$ cat src/rtl/serial_word_loader.sv
// serial_word_loader: assembles MSB-first serial bits into a held WIDTH-bit word.
// Define SWL_PARITY_CHECK_EN to add a trailing even-parity bit per frame.
module serial_word_loader #(
  parameter int WIDTH = 10,
  parameter int CNT_W = 8
) (
  input  logic             clk,
  input  logic             rst,
  input  logic             start,
  input  logic             ser_in,
  input  logic             ser_valid,
  output logic [WIDTH-1:0] word_out,
  output logic             word_valid,
  output logic             busy,
  output logic             par_err,
  output logic [CNT_W-1:0] word_cnt
);
  localparam int BW = $clog2(WIDTH + 1);
  localparam logic [BW-1:0] LAST = BW'(WIDTH - 1);
`ifdef SWL_PARITY_CHECK_EN
  typedef enum logic [1:0] {IDLE, SHIFT, PARITY} state_t;
`else
  typedef enum logic [1:0] {IDLE, SHIFT} state_t;
`endif
  state_t r_state, w_next;
  logic [WIDTH-1:0] r_shift, r_word, w_word, w_load;
  logic [BW-1:0] r_bcnt;
  logic [CNT_W-1:0] r_cnt;
  logic r_valid, r_perr, w_last, w_accept, w_perr;
  assign w_word = {r_shift[WIDTH-2:0], ser_in};
  assign w_last = r_state == SHIFT && ser_valid && r_bcnt == LAST;
`ifdef SWL_PARITY_CHECK_EN
  logic w_par;
  assign w_par    = ^{r_shift, ser_in};
  assign w_accept = r_state == PARITY && ser_valid && !w_par;
  assign w_perr   = r_state == PARITY && ser_valid && w_par;
  assign w_load   = r_shift;
`else
  logic w_unused;
  assign w_unused = r_shift[WIDTH-1];
  assign w_accept = w_last;
  assign w_perr   = 1'b0;
  assign w_load   = w_word;
`endif
  always_comb begin
    w_next = r_state;
    if (r_state == IDLE && start) w_next = SHIFT;
`ifdef SWL_PARITY_CHECK_EN
    if (w_last) w_next = PARITY;
    if (r_state == PARITY && ser_valid) w_next = IDLE;
`else
    if (w_last) w_next = IDLE;
`endif
  end
  always_ff @(posedge clk)
    r_state <= rst ? IDLE : w_next;
  always_ff @(posedge clk) begin
    if (rst) begin
      r_shift <= '0;
      r_bcnt  <= '0;
      r_word  <= '0;
      r_valid <= 1'b0;
      r_perr  <= 1'b0;
      r_cnt   <= '0;
    end else begin
      r_valid <= w_accept;
      r_perr  <= w_perr;
      if (r_state == IDLE && start) r_bcnt <= '0;
      if (r_state == SHIFT && ser_valid) begin
        r_shift <= w_word;
        r_bcnt  <= r_bcnt + 1'b1;
      end
      if (w_accept) begin
        r_word <= w_load;
        r_cnt  <= r_cnt + 1'b1;
      end
    end
  end
  assign word_out   = r_word;
  assign word_valid = r_valid;
  assign busy       = r_state != IDLE;
  assign par_err    = r_perr;
  assign word_cnt   = r_cnt;
endmodule

$ cat config.mk
export PLATFORM = ihp-sg13g2
export DESIGN_NAME = serial_word_loader
export DESIGN_NICKNAME = d
export VERILOG_FILES = /design/src/rtl/serial_word_loader.sv
export SDC_FILE = /design/constraint.sdc
export NUM_CORES = 1
export LEC_CHECK = 0
export ABC_AREA = 0
export BUFFER_PORTS_ARGS = -buffer_cell sg13g2_buf_2
export CAP_MARGIN = 20
export CORE_MARGIN = 24
export CORE_UTILIZATION = 60
export DETAILED_ROUTE_END_ITERATION = 7
export PLACE_DENSITY = 0.86
export REMOVE_ABC_BUFFERS = 1
export SETUP_SLACK_MARGIN = 0.1
export SLEW_MARGIN = 0
export SYNTH_ARGS = -nofsm -noshare
export SYNTH_HDL_FRONTEND = slang
export SYNTH_SLANG_ARGS = --single-unit
$ cat constraint.sdc
create_clock -name clk -period 1.7 [get_ports clk]
set_input_delay 0.34 -clock clk [delete_from_list [all_inputs] [get_ports clk]]
set_output_delay 0.34 -clock clk [all_outputs]
set_load 0.01 [all_outputs]
# Word level (Yosys, flattened, before mapping)
# Index checks and enable logic that the tools add are counted.
# W data, S select, Z words.
[word_totals]
reg_bits = 33
latch_bits = 0
ram_bits = 0
romBits = 0
in_bits = 5
out_inout_bits = 21
elab_cells = 17
n_memories = 0
[classes]
n_addsub = 2
multipliers = 0
div = 0
magnitude_cmp = 0
eq_ne = 1
shift = 0
mux = 2
bitwise_logic = 0
reduce_logical = 6
[op_table]
columns = ["operator", "n"]
rows = [
  ["$add A8 B1 Y8 const B", 1],
  ["$mux W4", 2],
  ["$add A4 B1 Y4 const B", 1],
  ["$eq A4 B4 Y1 const B", 1],
  ["$logic_and A1 B1 Y1", 3],
  ["$logic_not A2 Y1", 1],
  ["$reduce_bool A2 Y1", 1],
  ["$reduce_or A2 Y1", 1],
]

# Longest topological paths before layout
# Gate-level depths: netlist of the first run.
[depth]
ltp_word = 4
mapped_depth = 6
mapped_depth_nobuf = 4

# Least setup slack after synthesis of the first run
# Ideal clock, no wire load.
[synth_path]
kind = "input to register"
startpoint = "in ser_valid"
endpoint = "reg r_cnt[3], in the netlist word_cnt[3]"
setup_ps = 122
arrival_ps = 884
t_required_ps = 1578
slack_ps = 694
cell_stages = 4
n_path_buf = 0
path_cell_list = "nand2_2 -> nor4_2 -> and2_1 -> mux2_1"
[synth_between]
elab_chain_len = 2
[synth_lines]
columns = ["element", "line_no", "text"]
rows = [
  ["start, declared", "11", "input logic ser_valid,"],
  ["$logic_and A1 B1 Y1 (2 in a row)", "31", "assign w_last = r_state == SHIFT && ser_valid && r_bcnt == LAST;"],
  ["end signal, assigned", "75", "r_cnt <= r_cnt + 1'b1;"],
  ["end, declared", "28", "logic [CNT_W-1:0] r_cnt;"],
]
# No other way between the ends.
# A chain may end at the register's enable or synchronous reset.

# Worst setup path in the final report of the first run
[layout_path]
startpoint = "reg r_state[0]"
endpoint = "reg r_word[0], in the netlist word_out[0]"
[layout_between]
elab_chain_len = 2
[layout_lines]
columns = ["element", "line_no", "text"]
rows = [
  ["start, declared", "25", "state_t r_state, w_next;"],
  ["start signal, assigned", "56", "r_state <= rst ? IDLE : w_next;"],
  ["$logic_and A1 B1 Y1 (2 in a row)", "31", ""],
  ["end signal, assigned", "74", "r_word <= w_load;"],
  ["end, declared", "26", "logic [WIDTH-1:0] r_shift, r_word, w_word, w_load;"],
]
# No other way between the ends.

==> metrics.txt, run 1 <==
standby leakage power 74.7 nW; start point of the worst min-delay path rst; input/output buffers 24; Via Count 1,240; crit path max-delay cell type dfrbpq_1; Diodes inserted 0; max-fanout violation count 0; CTS Root Buffer Type buf_2; category of cells accounting for the largest share of critical-path delay simple AND/OR/NAND/NOR gates; Synth Cell Area 2760 sq um; summed negative setup slack over all endpoints 0 ns; core utilization of the finished layout 76.4%; Worst Path Max Fanout 8; synthesized instance count 158; measured slew at the worst slew-check pin 0.275 ns; vias in the first global route 1,225; Syn. warnings 1; wire length on Metal4 180 um; worst-path cell chain nand2b_2, or3_1, buf_1, buf_1, nand2_1, a21oi_1; unrepaired setup endpoints after global routing false; most common flop cell mapped by yosys dfrbpq_1; Worst Path Buf+Inv 2; post-synthesis sequential area ratio 58.5%; Clock Skew 0.00705 ns; share of synthesized cell area in and, or, nand and nor gates 24.2%; dominant combinational cell family by area after synthesis simple AND/OR/NAND/NOR gates; Final Critical Period 1.18 ns; Req. time, crit path 1.81 ns; Die X-Extent 116 um; per-cell routed wire length 20.3 um; timing-limited maximum frequency 847 MHz; wire length on Metal2 2.66 mm; Die Area 13,400 sq um; Routed Wire Length 4.70 mm; nature of the critical path endpoint register; TritonCTS buffer count 9; global route overflow 0; clock latency on the worst-skew pair 0.23 ns; initial standard-cell utilization of the core 63.5%; maximum number of pins on one net before global-route repair 9; arrival time at the worst endpoint 1.30 ns; leading cell type in the layout, fill and taps excluded nand2_1; CTS Hold Buffers Added 0; final number of max-transition violations 0; clock tree from TritonCTS built; wire length of the first global-routing pass 7.62 mm; maximum root-to-sink buffer count 2; critical path startpoint category register; register bit total from synthesis 33; mux share of post-synthesis cell area 1.97%; number of nets with antenna violations after detailed routing 0; share of post-route cells with drive strength above 1 16.5%; Maximum Capacitance Violations 0; RD Place Congestion 0.502; top-level I/O count 26; clock-pin transition on the worst setup and hold timing paths 0.06 ns; mean area per synthesized cell 17.5 sq um; detailed-router iteration count before antenna repair 4; most frequent cells in the layout nand2_1 (41), buf_2 (33), dfrbpq_1 (33), tiehi (33), a21oi_1 (24); cell seen most often among critical-path stages buf_1; number of H-tree levels 3; Compound-Gate Fraction of Synth Area 9.52%; layout overhead on the synthesized area 20.2%; cell area after placement 3200 sq um; post-route standard cell area excluding fillers 3320 sq um; setup slack, reg-to-reg 0.52 ns; DRC errors left 0; die boundary height 116 um; CTS-repair resized insts 0; post-synthesis cell type count 29; relative slew slack 89.0%; highest cell delay on the worst timing path 0.27 ns; part of the cycle the worst path needs 69.5%; type of the tightest min-delay check in2reg; startpoint of the lowest-slack register-to-register path r_state[0]$_SDFFE_PP0P_; Metal3 routed WL 1.85 mm; drt initial violations 116; total power draw 1.39 mW; clock sink count 33; number of buffers added for setup after CTS 0; DP Wirelength 3.72 mm; outcome complete, no violations; vias per inst 5.37; number of hold violations in the final report 0; total core area 4350 sq um; total routing resource utilization after global routing 5.05%; worst hold margin 0.249 ns; final setup violation count 0; nets 231; xor/xnor cell area share of the yosys netlist 2.10%; power density of the placed cells 419 nW/um^2; worst setup path startpoint r_state[0]$_SDFFE_PP0P_; Taps Inserted 0; maximum vdd ir drop 6070 uV; Row Count 17; Crit Path Category reg2reg; antenna violations before repair 0
## worst reg2reg max path, stage delays in order (launching register included)
cell and delay, ns:
dfrbpq_1 0.27, nand2b_2 0.12, or3_1 0.24, buf_1 0.15, buf_1 0.14, nand2_1 0.07
a21oi_1 0.07
## Yosys cell counts (all sizes together) (2+ instances only)
library cell	n	area share, %
a21oi	24	7.9
nand3	3	0.98
nand2	42	11
dfrbpq	33	59
nor3	3	1.2
and2	2	0.66
buf	9	3.0
nand4	2	0.79
mux2	3	2.0
xnor2	3	1.6
or3	3	1.4
o21ai	5	1.6
nor2	8	2.1
nand2b	4	1.7
nor4	2	1.2
nor2b	5	1.6
## logic make-up (layout without fill, tap and decap cells)
family	Yosys count	count (layout)
buf+inv	10	51
mux	3	3
other cells	2	34
simple gates	77	77
compound gates	29	29
flops	33	33
xor+xnor	4	4
## power by group
group          internal [mW]  switching [mW]
registers               1.05         0.00356
logic                 0.0115          0.0288
clock network          0.116           0.184
total                   1.18           0.216
## per-stage QoR
step / setup slack (ns) / std cells
3_5_place_dp: 0.381 / 215
5_1_grt: 0.417 / 231
6_report: 0.519 / 231
4_1_cts: 0.515 / 231
2_1_floorplan: 0.634 / 181
3_3_place_gp: 0.452 / 215
## final cells by class
type / count / area, sq um
flip-flops and latches: 33 / 1620
multi-input cells: 113 / 1040
clock buffers: 9 / 81.6
fillers: 214 / 1030
inverters: 1 / 5.44
repair buffers: 34 / 290
tie cells: 34 / 247
clock inverters: 7 / 38.1
## state kept, by name, summed over array words and instances, names as in the netlist
signal / cells
r_shift: 9
word_out: 10
word_valid: 1
r_state: 1
word_cnt: 8
r_bcnt: 4
## layer usage
layer	up-vias	GRT usage, %	part of all wire, %
Metal5	-	0	0.13
Metal3	33	7.23	39
Metal2	551	13.7	57
Metal4	2	0	3.8
Metal1	654	-	-
## worst paths after layout
| path | to | cells after the start |
|---|---|---|
| min | r_shift[4]$_SDFFE_PP0P_ | 2 |
| max | word_out[0]$_SDFFE_PP0P_ | 6 |
| max reg2reg | word_out[0]$_SDFFE_PP0P_ | 6 |
| min reg2reg | r_shift[8]$_SDFFE_PP0P_ | 2 |
No activity file was read; power rests on OpenSTA's default activity.
==> run 2, diff against run 1 <==
--- a/config.mk
+++ b/config.mk
@@ -5,13 +5,13 @@
 export SDC_FILE = /design/constraint.sdc
 export NUM_CORES = 1
 export LEC_CHECK = 0
-export ABC_AREA = 0
+export ABC_AREA = 1
 export BUFFER_PORTS_ARGS = -buffer_cell sg13g2_buf_2
 export CAP_MARGIN = 20
 export CORE_MARGIN = 24
-export CORE_UTILIZATION = 60
+export CORE_UTILIZATION = 49
 export DETAILED_ROUTE_END_ITERATION = 7
-export PLACE_DENSITY = 0.86
+export PLACE_DENSITY = 0.76
 export REMOVE_ABC_BUFFERS = 1
 export SETUP_SLACK_MARGIN = 0.1
 export SLEW_MARGIN = 0
==> constraint.sdc (replaced) <==
create_clock -name clk -period 1 [get_ports clk]
set_input_delay 0.2 -clock clk [delete_from_list [all_inputs] [get_ports clk]]
set_output_delay 0.2 -clock clk [all_outputs]
set_load 0.01 [all_outputs]
==> metrics.txt, run 2 <==
outcome complete, no violations; Maximum Capacitance Violations 0; Routed Wire Length 4.64 mm; proportion of netlist area held by the largest area contributor 62.6%; Final Critical Period 0.949 ns; Clock Skew 0.00476 ns; relative slew slack 93.1%; number of nets with antenna violations after detailed routing 0; arrival time at the worst endpoint 1.04 ns; summed negative setup slack over all endpoints 0 ns; most frequent cells in the layout tiehi (33), inv_1 (30), buf_2 (27), dfrbpq_1 (27), o21ai_1 (24); nets 242; Synth Cell Area 2580 sq um; clock-pin transition on the worst setup and hold timing paths 0.04 ns; Req. time, crit path 1.09 ns; Switch Pwr 402 uW; worst-path cell chain nand2_2, nor2_2, nand2_2, buf_2, inv_2, nand2b_1, buf_2, nand2_2, a21oi_2; library cell with the highest instance count after synthesis dfrbpq_1; per-cell routed wire length 19.2 um; Row Count 18; post-synthesis cell type count 18; initial standard-cell utilization of the core 52.4%; biggest area consumer among synthesized cells dfrbpq_1; Metal4 demand-to-capacity share in global routing 0%; final setup violation count 0; Die X-Extent 121 um; layout overhead on the synthesized area 35.3%; global route overflow 0; power share of the combinational group 3.8%; mean area per synthesized cell 16.7 sq um; total power draw 2.61 mW; timing-limited maximum frequency 1050 MHz; clock latency on the worst-skew pair 0.21 ns; wire length of the first global-routing pass 7.35 mm; standby leakage power 111 nW; most area-consuming cells after synthesis dfrbpq_1 (63%), o21ai_1 (8.4%), a21oi_1 (6.0%), nand2_1 (5.9%), inv_1 (5.7%); Die Area 14,500 sq um; DRC errors left 0; leading cell type in the layout, fill and taps excluded tiehi; input/output buffers 24; Diodes inserted 0; critical path startpoint category register; DP Wirelength 3.31 mm; clock sink count 33; share of post-route cells with drive strength above 1 31.0%; internal power 2.20 mW; start point of the worst min-delay path ser_in; Via Count 1,200; TritonCTS buffer count 9; part of the power in registers 70.3%; top-level I/O count 26; max FFs per register 10; total core area 4930 sq um; register bit total from synthesis 33; cell seen most often among critical-path stages nand2_2; number of hold violations in the final report 0; total routing resource utilization after global routing 4.70%; worst hold margin 0.161 ns; maximum root-to-sink buffer count 2; Crit Path Category reg2reg; type of the tightest min-delay check in2reg; unrepaired setup endpoints after global routing true; synthesized instance count 155; max-fanout violation count 0; crit path max-delay cell type dfrbpq_2; maximum vdd ir drop 9330 uV; fraction of power spent switching nets 15.4%; final number of max-transition violations 0; clock tree from TritonCTS built; drt initial violations 94; antenna violations before repair 0; maximum number of pins on one net before global-route repair 9; part of the cycle the worst path needs 94.9%; most common flop cell mapped by yosys dfrbpq_1; vias in the first global route 1,225; worst setup slack after placement -0.000159 ns; post-synthesis sequential area ratio 62.6%; number of H-tree levels 3; Metal2 routing resource usage after global routing 13.3%; Worst Path Max Fanout 4; worst setup path startpoint r_state[0]$_SDFFE_PP0P_; part of the power in the clock network 25.9%; GR peak layer Metal2; nature of the critical path endpoint register; highest cell delay on the worst timing path 0.20 ns; Taps Inserted 0; power density of the placed cells 746 nW/um^2; GR Metal3 Demand/Resource 6.37%; core utilization of the finished layout 70.9%; CTS Root Buffer Type buf_4; detailed-router iteration count before antenna repair 4; die boundary height 121 um; RD Place Congestion 0.447; startpoint of the lowest-slack register-to-register path r_state[0]$_SDFFE_PP0P_; final worst slack 0.0506 ns; most common library cells after synthesis dfrbpq_1 (33), inv_1 (27), o21ai_1 (24); vias per inst 4.96; measured slew at the worst slew-check pin 0.172 ns; Syn. warnings 1
==> run 2: cell count changes after synthesis, sizes merged, moves of 3 or more <==
cell	before	now
nor3	3	6
o21ai	5	24
nand2	42	23
buf	9	6
or3	3	0
xnor2	3	0
inv	1	27
a21oi	24	17
mux2	3	0
==> run 2: cell families (layout without fill, tap and decap cells) <==
group                  after synthesis  after routing  synth area share [%]
AND/OR/NAND/NOR                     45             45                  14.3
flip-flops                          33             33                  62.6
buffers and inverters               33             88                  7.52
AO/OA/AOI/OAI                       42             42                  15.0
other                                2             34                 0.562
==> run 2: final timing paths <==
kind	endpoint	slack (ns)	cells past startpoint
hold reg to reg	word_out[2]$_SDFFE_PP0P_	0.29	2
hold / removal	word_out[0]$_SDFFE_PP0P_	0.16	3
setup / recovery	word_cnt[1]$_SDFFE_PP0P_	0.05	9
setup reg to reg	word_cnt[1]$_SDFFE_PP0P_	0.05	9
==> run 2: repair_timing <==
item                                    CTS  global route
endpoints found under the setup margin   15            27
setup buffers                             7             2
pin swaps                                 2             2
hold buffers                              0             0
resized for setup                         8            30
==> run 2: layout make-up <==
cell class | instances | area (sq um)
Sequential cell | 33 | 1630
Fill cell | 237 | 1440
Multi-Input combinational cell | 87 | 836
Timing Repair Buffer | 45 | 457
Tie cell | 34 | 247
Inverter | 27 | 158
Clock buffer | 9 | 131
Clock inverter | 7 | 38.1
==> run 2: worst max-delay path, delay by kind of cell (launching register included) <==
kind	cells	cell delay (ns)
and+or+nand+nor	5	0.35
buffers and inverters	3	0.25
AOI/OAI and AO/OA	1	0.03
DFF	1	0.20
==> run 2: metal layers <==
metal   vias to the layer above  wire length (um)
Metal1                      657                 -
Metal2                      515              2730
Metal3                       28              1750
Metal4                        0               159
Metal5                        -                 0
==> run 2: through the flow <==
step	area [sq um]	cells
after global placement	3120	217
final	3490	242
after global routing	3490	242
after detailed placement	3120	217
after floorplan	2770	181
after CTS	3370	240
==> run 2: power by group through the flow <==
stage / sequential (mW) / clock [mW] / combinational (mW)
floorplan: 1.85 / 0 / 0.0489
global placement: 1.85 / 0 / 0.0876
detailed placement: 1.85 / 0 / 0.0904
CTS: 1.83 / 0.698 / 0.0917
global route: 1.83 / 0.756 / 0.113
finish: 1.83 / 0.675 / 0.0989
==> run 3, diff against run 2 <==
--- a/config.mk
+++ b/config.mk
@@ -11,6 +11,7 @@
 export CORE_MARGIN = 24
 export CORE_UTILIZATION = 49
 export DETAILED_ROUTE_END_ITERATION = 7
+export MAX_ROUTING_LAYER = Metal4
 export PLACE_DENSITY = 0.76
 export REMOVE_ABC_BUFFERS = 1
 export SETUP_SLACK_MARGIN = 0.1
==> metrics.txt, run 3 (synthesis gave the netlist of run 2 again) <==
final setup violation count 0; Register-to-Register Path Depth 9; outcome complete, no violations; Diodes inserted 0; multi-input gate area in the final layout 833 sq um; layout overhead on the synthesized area 35.2%; type of the tightest min-delay check in2reg; clock tree from TritonCTS built; maximum root-to-sink buffer count 2; critical path startpoint category register; cell area after placement 3120 sq um; Row Count 18; input/output buffers 24; detailed-router iteration count before antenna repair 4; initial standard-cell utilization of the core 52.4%; hold path cells 3; Maximum Capacitance Violations 0; clock-pin transition on the worst setup and hold timing paths 0.04 ns; maximum vdd ir drop 9320 uV; number of hold violations in the final report 0; Register Area 1630 sq um; fin cells 242; DRC errors left 0; Via Count 1,214; setup slack, reg-to-reg 0.04 ns; Die Area 14,500 sq um; power density of the placed cells 747 nW/um^2; Worst Path Max Fanout 4; fraction of power spent switching nets 15.5%; global route overflow 0; die boundary height 121 um; CTS Hold Buffers Added 0; wire length on Metal4 151 um; worst setup path startpoint r_state[0]$_SDFFE_PP0P_; wire length of the first global-routing pass 7.39 mm; part of the power in registers 70.2%; nets 242; share of post-route cells with drive strength above 1 30.6%; number of nets with antenna violations after detailed routing 0; Routed Wire Length 4.64 mm; Taps Inserted 0; max-fanout violation count 0; CTS Root Buffer Type buf_4; Reg-to-Reg End word_cnt[1]$_SDFFE_PP0P_; most frequent cells in the layout tiehi (33), inv_1 (31), buf_2 (28); nature of the critical path endpoint register; unrepaired setup endpoints after global routing true; post-route standard cell area excluding fillers 3490 sq um; Final Critical Period 0.956 ns; Crit Path Category reg2reg; max FFs per register 10; Clock Skew 0.00465 ns; Req. time, crit path 1.09 ns; arrival time at the worst endpoint 1.05 ns; leading cell type in the layout, fill and taps excluded tiehi; part of the power in the clock network 25.9%; top layer reached by signal wires Metal4; total core area 4930 sq um; standby leakage power 111 nW; top-level I/O count 26; destination of the worst hold path word_out[0]$_SDFFE_PP0P_; maximum number of pins on one net before global-route repair 9; number of H-tree levels 3; per-cell routed wire length 19.2 um; number of fill cells in the layout 234; clock sink count 33; wire length on Metal2 2.73 mm; TritonCTS buffer count 9; vias per inst 5.02; drt initial violations 93; final number of max-transition violations 0; RD Place Congestion 0.545; clock latency on the worst-skew pair 0.21 ns; internal power 2.20 mW; relative slew slack 93.3%; timing-limited maximum frequency 1050 MHz; Switch Pwr 404 uW; measured slew at the worst slew-check pin 0.167 ns; part of the cycle the worst path needs 95.6%; number of cells in the design after placement 217; DP Wirelength 3.31 mm; start point of the worst min-delay path ser_in; vias in the first global route 1,235; power share of the combinational group 3.8%; startpoint of the lowest-slack register-to-register path r_state[0]$_SDFFE_PP0P_; antenna violations before repair 0; total routing resource utilization after global routing 6.53%; Metal3 routed WL 1.75 mm; Die X-Extent 121 um
-- run 3: cell count changes in the layout (fill, tap and decap cells not counted) --
| cell | previous run | this run |
|---|---|---|
| buf_2 | 27 | 28 |
| inv_1 | 30 | 31 |
| inv_2 | 3 | 2 |
| nand2_2 | 17 | 16 |
| buf_1 | 13 | 12 |
| nand2_1 | 6 | 7 |
-- run 3: critical path, cell delays in order, from the launching register on --
cell	delay, ns
dfrbpq_2	0.20
nand2_2	0.06
nor2_2	0.07
nand2_2	0.10
buf_2	0.12
inv_2	0.03
nand2b_1	0.08
buf_2	0.10
nand2_2	0.04
a21oi_2	0.03
-- run 3: power by group through the flow --
stage | clock network, mW | registers (mW) | logic [mW]
4_1_cts | 0.698 | 1.83 | 0.0917
6_report | 0.676 | 1.83 | 0.100
3_3_place_gp | 0 | 1.85 | 0.0876
3_5_place_dp | 0 | 1.85 | 0.0904
2_1_floorplan | 0 | 1.85 | 0.0489
5_1_grt | 0.756 | 1.83 | 0.115
-- run 3: final cells by class --
| cell class | instances | share of cell area (%) |
|---|---|---|
| sequential | 33 | 46.6 |
| timing repair buffer | 45 | 13.1 |
| clock inverter | 7 | 1.09 |
| inverter | 27 | 4.47 |
| clock buffer | 9 | 3.74 |
| multi-input combinational | 87 | 23.9 |
| tie | 34 | 7.07 |
-- run 3: through the flow --
stage          hold slack [ns]  utilization [%]  worst slack (ns)  setup TNS [ns]  power (mW)
4_1_cts                  0.155             68.2            0.0926               0        2.62
3_5_place_dp             0.262             63.3         -0.000159       -0.000159        1.94
6_report                 0.158             70.8            0.0443               0        2.61
3_3_place_gp             0.259             63.3            0.0470               0        1.94
2_1_floorplan            0.246                -           -0.0945           -1.09        1.90
5_1_grt                  0.148             70.8           -0.0206         -0.0331        2.70
-- run 3: worst max-delay path by stage --
stage                     slack, ns  depth (start not counted)                        to
after floorplan               -0.09                          6  word_cnt[0]$_SDFFE_PP0P_
after global placement         0.05                          8  word_cnt[0]$_SDFFE_PP0P_
after detailed placement    -0.0002                          9  word_cnt[6]$_SDFFE_PP0P_
after CTS                      0.09                          8  word_cnt[6]$_SDFFE_PP0P_
after global routing          -0.02                          9  word_cnt[1]$_SDFFE_PP0P_
final                          0.04                          9  word_cnt[1]$_SDFFE_PP0P_
-- run 3: timing repair --
item,CTS,global route
resized for setup,8,29
setup buffers,7,2
pin swaps,2,3
setup endpoints to repair,15,27
-- run 3: routing by layer --
layer | global-route usage [%] | vias up
Metal5 | - | -
Metal4 | 0 | 0
Metal3 | 6.37 | 35
Metal2 | 13.3 | 524
Metal1 | - | 655
